$ cat src/rtl/bus_xfer_unit.sv
// -----------------------------------------------------------------------------
// bus_xfer_unit
//
// Latches an operand pair chosen by sel_outbus and runs exactly one memory bus
// transaction (write or read) using a req/ack handshake with wait states and
// a timeout.
//
// Transaction timeline, where cycle 0 is the cycle in which start is accepted:
//   cycle 1      SETUP: address, data and rw are stable; mem_req is low
//   cycle 2..    REQ:   mem_req is high until mem_ack is seen or the
//                       timeout expires
//   after REQ    DONE:  done pulses for one cycle
//   then         IDLE
// busy is high from SETUP through DONE.
//
// Ports:
//   clk, rst            clock (rising edge), asynchronous active-high reset
//   start, sel_outbus   transaction request and operand select
//                       (00 none, 01 write rx, 10 write num, 11 read)
//   rx, ry, num         operands; the address is taken from ry[ADDR_W-1:0]
//   o_direccion_datos   memory address
//   o_salida_datos      memory write data
//   rw                  1 = write, 0 = read
//   mem_req             request strobe towards memory
//   mem_ack, mem_rdata  completion strobe and read data from memory
//   rd_data             last successfully read data
//   busy, done, err     status: in progress, one-cycle completion pulse,
//                       timeout flag
//
// Every output is driven directly by a flop. ADDR_W must not exceed DATA_W.
// -----------------------------------------------------------------------------
module bus_xfer_unit #(
    parameter int DATA_W  = 8,
    parameter int ADDR_W  = 8,
    parameter int TIMEOUT = 15
) (
    input  logic              clk,
    input  logic              rst,
    input  logic              start,
    input  logic [1:0]        sel_outbus,
    input  logic [DATA_W-1:0] rx,
    input  logic [DATA_W-1:0] ry,
    input  logic [DATA_W-1:0] num,
    output logic [ADDR_W-1:0] o_direccion_datos,
    output logic [DATA_W-1:0] o_salida_datos,
    output logic              rw,
    output logic              mem_req,
    input  logic              mem_ack,
    input  logic [DATA_W-1:0] mem_rdata,
    output logic [DATA_W-1:0] rd_data,
    output logic              busy,
    output logic              done,
    output logic              err
);

    localparam int CNT_W = $clog2(TIMEOUT + 1);

    typedef enum logic [1:0] {
        ST_IDLE  = 2'd0,
        ST_SETUP = 2'd1,
        ST_REQ   = 2'd2,
        ST_DONE  = 2'd3
    } state_t;

    state_t            state_q, state_d;
    logic [ADDR_W-1:0] addr_q, addr_d;
    logic [DATA_W-1:0] wdata_q, wdata_d;
    logic              rw_q, rw_d;
    logic              mem_req_q, mem_req_d;
    logic [DATA_W-1:0] rd_data_q, rd_data_d;
    logic              busy_q, busy_d;
    logic              done_q, done_d;
    logic              err_q, err_d;
    logic [CNT_W-1:0]  cnt_q, cnt_d;

    always_comb begin
        state_d   = state_q;
        addr_d    = addr_q;
        wdata_d   = wdata_q;
        rw_d      = rw_q;
        rd_data_d = rd_data_q;
        err_d     = err_q;
        cnt_d     = cnt_q;

        case (state_q)
            ST_IDLE: begin
                // A start with the NOP select is dropped outright.
                if (start && (sel_outbus != 2'b00)) begin
                    addr_d = ry[ADDR_W-1:0];
                    unique case (sel_outbus)
                        2'b01:   wdata_d = rx;
                        2'b10:   wdata_d = num;
                        default: wdata_d = '0;
                    endcase
                    rw_d    = (sel_outbus != 2'b11);
                    err_d   = 1'b0;
                    cnt_d   = '0;
                    state_d = ST_SETUP;
                end
            end

            ST_SETUP: begin
                state_d = ST_REQ;
            end

            ST_REQ: begin
                // The ack is tested first, so an ack in the last allowed
                // cycle still counts as a success.
                if (mem_ack) begin
                    if (!rw_q) begin
                        rd_data_d = mem_rdata;
                    end
                    state_d = ST_DONE;
                end else begin
                    cnt_d = cnt_q + CNT_W'(1);
                    if (cnt_q == CNT_W'(TIMEOUT - 1)) begin
                        err_d   = 1'b1;
                        state_d = ST_DONE;
                    end
                end
            end

            ST_DONE: begin
                state_d = ST_IDLE;
            end

            default: begin
                state_d = ST_IDLE;
            end
        endcase

        // The strobes are decoded from the next state, so the registered
        // outputs line up with the state they describe.
        busy_d    = (state_d != ST_IDLE);
        mem_req_d = (state_d == ST_REQ);
        done_d    = (state_d == ST_DONE);
    end

    always_ff @(posedge clk or posedge rst) begin
        if (rst) begin
            state_q   <= ST_IDLE;
            addr_q    <= '0;
            wdata_q   <= '0;
            rw_q      <= 1'b0;
            mem_req_q <= 1'b0;
            rd_data_q <= '0;
            busy_q    <= 1'b0;
            done_q    <= 1'b0;
            err_q     <= 1'b0;
            cnt_q     <= '0;
        end else begin
            state_q   <= state_d;
            addr_q    <= addr_d;
            wdata_q   <= wdata_d;
            rw_q      <= rw_d;
            mem_req_q <= mem_req_d;
            rd_data_q <= rd_data_d;
            busy_q    <= busy_d;
            done_q    <= done_d;
            err_q     <= err_d;
            cnt_q     <= cnt_d;
        end
    end

    assign o_direccion_datos = addr_q;
    assign o_salida_datos    = wdata_q;
    assign rw                = rw_q;
    assign mem_req           = mem_req_q;
    assign rd_data           = rd_data_q;
    assign busy              = busy_q;
    assign done              = done_q;
    assign err               = err_q;

endmodule
$ cat config.mk
export PLATFORM = ihp-sg13g2
export DESIGN_NAME = bus_xfer_unit
export DESIGN_NICKNAME = d
export VERILOG_FILES = /design/src/rtl/bus_xfer_unit.sv
export SDC_FILE = /design/constraint.sdc
export NUM_CORES = 1
export LEC_CHECK = 0
export CAP_MARGIN = 20
export CORE_UTILIZATION = 55
export CTS_CLUSTER_SIZE = 5
export DETAILED_ROUTE_END_ITERATION = 8
export DONT_BUFFER_PORTS = 1
export PLACE_DENSITY_LB_ADDON = 0.2
export SKIP_CTS_REPAIR_TIMING = 1
export SLEW_MARGIN = 20
export SYNTH_ARGS = -nofsm -noshare
export SYNTH_HDL_FRONTEND = slang
export SYNTH_SLANG_ARGS = --single-unit
$ cat constraint.sdc
create_clock -name clk -period 1.25 [get_ports clk]
set_input_delay 0 -clock clk [delete_from_list [all_inputs] [get_ports clk]]
set_output_delay 0 -clock clk [all_outputs]
set_load 0.02 [all_outputs]
# --- Word-level counts from Yosys, hierarchy flattened ---
# Cells that the tools add are included.
# Widths: inputs -> output; s select.
totals:
  regBits: 35
  input_bits: 38
  out_inout_bits: 29
  elab_cells: 45
op_classes:
  n_addsub: 1
  eq_ne: 12
  n_mux: 12
  bitwise_logic: 1
  reduce_logical: 9
op_table:
  columns: ["op", "count"]
  rows:
  - ["$pmux 8 s2", 1]
  - ["$eq 2x2->1 const B", 5]
  - ["$mux 4", 2]
  - ["$ne 2x2->1 const B", 4]
  - ["$pmux 2 s4", 1]
  - ["$pmux 4 s2", 1]
  - ["$mux 2", 3]
  - ["$reduce_and 3->1", 2]
  - ["$reduce_bool 2->1", 3]
  - ["$add 4x1->4 const B", 1]
  - ["$eq 2x1->1 const B", 2]
  - ["$eq 4x4->1 const B", 1]
  - ["$reduce_and 4->1", 1]
  - ["$mux 1", 3]
  - ["$logic_not 2->1", 1]
  - ["$pmux 1 s2", 1]
  - ["$reduce_and 2->1", 1]
  - ["$logic_and 1x1->1", 1]
  - ["$not 1->1", 1]

# --- Logic depth before layout (Yosys ltp) ---
# Gate-level depths: netlist of run 1.
depth:
  depth_word: 5
  mapped_depth: 6
  mapped_depth_nobuf: 4

# --- Worst setup path after synthesis of run 1 ---
# Ideal clock, no wire load.
synth_path:
  kind: "register to register"
  start: "register state_q[0]"
  end: "register rd_data_q[0] (netlist: rd_data[0])"
  setup_ns: 0.122
  arrival_time_ns: 0.782
  required_ns: 1.128
  path_slack_ns: 0.346
  path_stages_with_launch: 5
  path_buffers: 1
  period_less_slack_ns: 0.904
  cell_sequence: "dfrbpq_1 nand2b_1 buf_4 nor3_2 mux2_1"
synth_via:
  elab_chain_len: 2
synth_rtl:
  columns: ["item", "line_no", "rtl"]
  rows:
  - ["start: declaration", "65", "state_t state_q, state_d;"]
  - ["start signal: assignment", "152", "state_q <= state_d;"]
  - ["$eq 2x2->1", "85", "case (state_q)"]
  - ["$reduce_and 3->1 (no source line)", null, null]
  - ["end signal: assignment", "157", "rd_data_q <= rd_data_d;"]
  - ["end: declaration", "70", "logic [DATA_W-1:0] rd_data_q, rd_data_d;"]
# No other way between the ends.
# A chain may end at the register's enable or synchronous reset.

# --- Worst setup path in the final report of run 1 ---
layout_path:
  start: "register state_q[1]"
  end: "register wdata_q[6] (netlist: o_salida_datos[6])"
layout_via:
  elab_chain_len: 2
layout_rtl:
  columns: ["item", "line_no", "rtl"]
  rows:
  - ["$logic_not 2->1", "85", null]
  - ["$reduce_and 2->1 (no source line)", null, null]
  - ["end signal: assignment", "154", "wdata_q <= wdata_d;"]
  - ["end: declaration", "67", "logic [DATA_W-1:0] wdata_q, wdata_d;"]
# No other way between the ends.

==> impl_metrics.py, run 1 <==
metrics = {
    "run_status": {
        "status": "finished, final reports clean",
    },
    "worst_setup_path": {
        "cp_num_buf_inv": 2,
        "end_kind": "register",
        "worstSetupStartpointType": "register",
        "slowest_delay_ns": 0.20,
        "path_cells": "nor2_1 -> nand3_1 -> buf_1 -> buf_1 -> nand2_1 -> o21ai_1",
        "cp.depth": 6,
        "arrival_ns": 1.14,
        "crit_slowest_cell": "dfrbpq_1",
        "reg2regPathDepth": 6,
        "path_max_fanout": 8,
        "crit_type": "register to register",
        "critPathTopFamily": "buffers and inverters",
        "critPathRequiredTime_ns": 1.37,
        "path_common_cell": "buf_1",
    },
    "timing": {
        "relSlewSlack": 0.846,
        "hold_violations": 0,
        "setup_viol": 0,
        "tightest_slew_ns": 0.385,
        "period_minus_slack_ns": 1.02,
        "drv_fanout": 0,
        "max_freq_ghz": 0.979,
        "rsz0062_at_grt": "no",
        "layout_setup_ws_ns": 0.228,
        "finalMaxSlewViolations": 0,
        "tns_ns": 0,
        "finalCritPeriodShare": 0.817,
        "fin_skew_ns": 0.00452,
    },
    "clock_network": {
        "cts_tree": "built",
        "cts_root_buf": "buf_2",
        "path_clk_slew_ns": 0.06,
        "numCtsBuffers": 9,
        "cts-htree-levels": 3,
        "clockBufferDepth": 2,
        "insertion_delay_ns": 0.24,
        "cts.sinks": 35,
    },
    "grt": {
        "metal4_usage": 0,
        "antenna_found_initial": 0,
        "grt.busiest_layer": "Metal2",
        "grt_pass1_vias": 991,
        "grt_overflow_total": 0,
        "grt_start_max_net_pins": 9,
        "use_metal3": 0.0996,
        "use_metal2": 0.151,
        "grt_pass1_wl_um": 6860,
        "grt.total_usage": 0.0611,
    },
    "final_layout": {
        "drive_gt1_frac": 0.0571,
        "multi_input_area_um2": 862,
        "regArea_um2": 1710,
        "final.fill_count": 163,
        "nNetsFinal": 210,
        "fin_area_um2": 3360,
        "antennaDiodeCount": 0,
        "final_cells": 175,
        "syn2layout_area_growth_pct": 27.6,
    },
    "yosys": {
        "synth-main-ff-cell": "dfrbpq_1",
        "postSynthCellCount": 119,
        "yosys_warnings": 1,
        "synth_area_um2": 2630,
        "ys_ff_latch": 35,
        "synth_top_cell_by_area": "dfrbpq_1",
        "synth_nets": 157,
        "synth_most_common_cell": "dfrbpq_1",
        "synth_area_per_cell_um2": 22.1,
        "ys_top_cells_by_area": "dfrbpq_1 65%, mux2_1 12%, o21ai_1 4.5%, a22oi_1 3.3%, nand2_1 3.0%",
        "synth.distinct_cells": 20,
        "ys_seq_area_frac": 0.651,
        "synth_top_area_share": 0.651,
        "synth_commonest_cells": "35 x dfrbpq_1, 17 x mux2_1, 13 x o21ai_1",
    },
    "drt": {
        "via_count": 1063,
        "drtIter0Drc": 97,
        "post_drt_via_cell_ratio": 6.07,
        "drcViolationCount": 0,
        "dr.pass1.iters": 4,
        "ant_nets": 0,
        "wl_per_cell_um": 30.7,
        "drt_wl_total_um": 5380,
    },
    "power": {
        "ir_drop_mv": 7.03,
        "p_leak_nw": 96.2,
        "powerDensity_nw_per_um2": 1090,
    },
    "die": {
        "die_area_um2": 10900,
        "die_x_um": 104,
        "start_util": 0.597,
        "tap_cells": 0,
        "design.core.area_um2": 4410,
        "dieHeight_um": 104,
        "pin_count": 67,
        "rows": 17,
    },
    "place": {
        "portBuffers": 0,
        "hpwl_um": 3680,
        "gp_congestion": 0.593,
        "placed_cells": 125,
        "preCtsSetupSlack_ns": 0.272,
        "post_dp_cell_area_um2": 2670,
    },
    "job": {
        "drv_cap": 0,
    },
    "min_path": {
        "min_path_type": "input pin to asynchronous set/reset pin",
    },
}
[layout by cell type (no fill, tap or decap), drive strengths merged, types with 4 or more instances in the layout]
| cell | count |
|---|---|
| nand2 | 11 |
| nand2b | 5 |
| mux2 | 17 |
| buf | 19 |
| nor2 | 6 |
| o21ai | 13 |
| a22oi | 8 |
| nand3 | 4 |
| dfrbpq | 35 |
| dlygate4sd3 | 36 |
| nor3 | 4 |
| inv | 8 |
[worst paths after layout]
path,from,end,slack (ns)
worst max-delay path,state_q[1]$_DFF_PP0_,o_salida_datos[6]$_DFFE_PP0P_,0.23
worst min-delay path,rst,o_direccion_datos[6]$_DFFE_PP0P_,0.008
worst max register to register,state_q[1]$_DFF_PP0_,o_salida_datos[6]$_DFFE_PP0P_,0.23
worst min register to register,cnt_q[0]$_DFFE_PP0P_,cnt_q[0]$_DFFE_PP0P_,0.33
max in group asynchronous,rst,rd_data[1]$_DFFE_PP0P_,0.85
min in group clk,start,busy$_DFF_PP0_,0.08
[registers in the layout, indices dropped and copies added, names as in the netlist]
signal / cells
mem_req: 1
rd_data: 8
o_salida_datos: 8
rw: 1
busy: 1
state_q: 2
o_direccion_datos: 8
done: 1
err: 1
cnt_q: 4
[cell type report]
class | instances | share of cell area
Clock inverter | 5 | 0.00809
Timing Repair Buffer | 46 | 0.196
Multi-Input combinational cell | 77 | 0.256
Sequential cell | 35 | 0.510
Clock buffer | 9 | 0.0243
Inverter | 3 | 0.00486
[kinds of logic after synthesis]
kind of cell,share of synthesized area
xor gates and xnor gates,0.00551
and+or+nand+nor,0.115
muxes,0.117
buffers and inverters,0.0220
AOI/OAI and AO/OA,0.0894
DFF,0.651
[worst register-to-register path: stages, from the launching register on]
cell and delay [ns]:
dfrbpq_1 0.20, nor2_1 0.10, nand3_1 0.12, buf_1 0.17, buf_1 0.18, nand2_1 0.08
o21ai_1 0.06
[routing by layer]
layer | vias to the layer above | routed length (um)
Metal5 | - | 0
Metal2 | 489 | 3120
Metal4 | 0 | 39
Metal1 | 558 | -
Metal3 | 16 | 2220
[stage by stage]
| stage | utilization | hold WS, ns | power [mW] |
|---|---|---|---|
| floorplan | - | 0.129 | 3.05 |
| global placement | 0.604 | 0.130 | 3.19 |
| detailed placement | 0.604 | 0.130 | 3.22 |
| CTS | 0.629 | -0.123 | 3.61 |
| global route | 0.762 | -0.00226 | 3.84 |
| finish | 0.762 | 0.00817 | 3.68 |
[power by group]
group          internal [mW]  switching (mW)
combinational          0.345           0.251
sequential              2.20           0.476
clock                  0.153           0.251
total                   2.70           0.979
No activity file was read; power rests on OpenSTA's default activity.
==> run 2: changes to the inputs <==
clock period = 1 ns   (was 1.25 ns; I/O delays follow)
==> run 2 against run 1 <==
Against the previous run: non-clock buffer count grew 3; largest power group unchanged; via count decreased by 0.38%; critical path type unchanged; clock-buffer cell count unchanged.
==> impl_metrics.py, run 2 (synthesized netlist as in run 1, its figures left out) <==
metrics = {
    "drt": {
        "via_count": 1059,
        "drcViolationCount": 0,
        "post_drt_via_cell_ratio": 5.95,
        "ant_nets": 0,
        "wl_per_cell_um": 31.0,
        "dr.pass1.iters": 4,
        "drtIter0Drc": 64,
        "drt_wl_total_um": 5520,
    },
    "timing": {
        "drv_fanout": 0,
        "finalCritPeriodShare": 0.907,
        "finalMaxSlewViolations": 0,
        "fin_hold_ws_ns": 0.0952,
        "tightest_slew_ns": 0.319,
        "relSlewSlack": 0.873,
        "max_freq_ghz": 1.10,
        "setup_viol": 0,
        "period_minus_slack_ns": 0.907,
        "rsz0062_at_grt": "no",
        "hold_violations": 0,
        "tns_ns": 0,
        "fin_skew_ns": 0.00499,
    },
    "place": {
        "hpwl_um": 3720,
        "gp_congestion": 0.558,
        "portBuffers": 0,
    },
    "die": {
        "dieHeight_um": 104,
        "start_util": 0.597,
        "design.core.area_um2": 4410,
        "tap_cells": 0,
        "pin_count": 67,
        "die_area_um2": 10900,
        "die_x_um": 104,
        "rows": 17,
    },
    "grt": {
        "grt_pass1_wl_um": 6870,
        "antenna_found_initial": 0,
        "grt_pass1_vias": 952,
        "grt_start_max_net_pins": 9,
        "grt_overflow_total": 0,
        "grt.total_usage": 0.0615,
    },
    "worst_setup_path": {
        "crit_end": "o_direccion_datos[3]$_DFFE_PP0P_",
        "end_kind": "register",
        "critPathRequiredTime_ns": 1.12,
        "reg2reg_slack_ns": 0.09,
        "worstSetupStartpointType": "register",
        "timing.rr.start": "state_q[1]$_DFF_PP0_",
        "arrival_ns": 1.02,
        "reg2regPathDepth": 4,
        "path_max_fanout": 7,
        "r2r_end": "o_direccion_datos[3]$_DFFE_PP0P_",
        "cp-startpoint": "state_q[1]$_DFF_PP0_",
        "crit_type": "register to register",
    },
    "clock_network": {
        "numCtsBuffers": 9,
        "cts_root_buf": "buf_2",
        "insertion_delay_ns": 0.23,
        "cts-htree-levels": 3,
        "path_clk_slew_ns": 0.06,
        "cts_tree": "built",
        "cts.sinks": 35,
        "clockBufferDepth": 2,
    },
    "final_layout": {
        "final_cell_mix": "37 x dlygate4sd3_1, 35 x dfrbpq_1, 17 x mux2_1, 14 x buf_2, 13 x o21ai_1",
        "syn2layout_area_growth_pct": 29.1,
        "antennaDiodeCount": 0,
        "drive_gt1_frac": 0.0843,
        "nNetsFinal": 213,
        "layout_commonest_cell": "dlygate4sd3_1",
        "final_util": 0.771,
    },
    "power": {
        "total_power_mw": 4.61,
        "combPwrFrac": 0.171,
        "clock_power_share": 0.107,
        "power_frac_seq": 0.722,
        "p_leak_nw": 93.2,
        "switching_power_mw": 1.22,
        "switching_share": 0.265,
        "ir_drop_mv": 4.24,
        "p_int_mw": 3.39,
        "powerDensity_nw_per_um2": 1360,
    },
    "min_path": {
        "min_path_type": "input pin to register",
    },
    "run_status": {
        "status": "finished, final reports clean",
    },
    "job": {
        "drv_cap": 0,
    },
}
run 2: cell types whose count changed in the layout (fill, tap and decap cells not counted):
cell           delta
dlygate4sd3_1     +1
buf_2             +5
buf_1             -3
run 2: critical path: stages, from the launching register on:
cell	delay (ns)
dfrbpq_1	0.19
nor2_1	0.09
nand3_1	0.16
buf_1	0.18
mux2_1	0.17
run 2: worst min path at each step:
stage	end	slack (ns)	cells after the start	start
3_3_place_gp	rd_data[6]$_DFFE_PP0P_	0.13	1	mem_rdata[6]
6_report	cnt_q[1]$_DFFE_PP0P_	0.1	3	sel_outbus[0]
5_1_grt	err$_DFFE_PP0P_	0.08	3	sel_outbus[0]
2_1_floorplan	rd_data[0]$_DFFE_PP0P_	0.13	1	mem_rdata[0]
4_1_cts	o_direccion_datos[1]$_DFFE_PP0P_	-0.12	1	ry[1]
3_5_place_dp	rd_data[3]$_DFFE_PP0P_	0.13	1	mem_rdata[3]
run 2: cell type report:
cell class              count  area [um2]
clock inverters             5        27.2
clock buffers               9        81.6
fillers                   159        1010
multi-input cells          77         862
inverters                   3        16.3
repair buffers             49         700
flip-flops and latches     35        1710
run 2: power groups by stage:
| stage | sequential, mW | combinational (mW) | clock (mW) |
|---|---|---|---|
| finish | 3.33 | 0.787 | 0.493 |
| CTS | 3.34 | 0.670 | 0.505 |
| global placement | 3.36 | 0.642 | 0 |
| global route | 3.39 | 0.867 | 0.576 |
| floorplan | 3.26 | 0.559 | 0 |
| detailed placement | 3.37 | 0.665 | 0 |
run 2: layer usage:
metal,routed length (um),share of wire,global-route usage
Metal5,0,0,0
Metal3,2190,0.40,0.0929
Metal2,3280,0.59,0.162
Metal4,51,0.0092,0
run 2: stage by stage:
step / cell area [um2] / cells / setup WS (ns)
after floorplan: 2630 / 119 / 0.0956
after global placement: 2690 / 127 / 0.156
after detailed placement: 2690 / 127 / 0.122
after CTS: 2800 / 141 / 0.104
after global routing: 3400 / 178 / 0.0486
final: 3400 / 178 / 0.0932
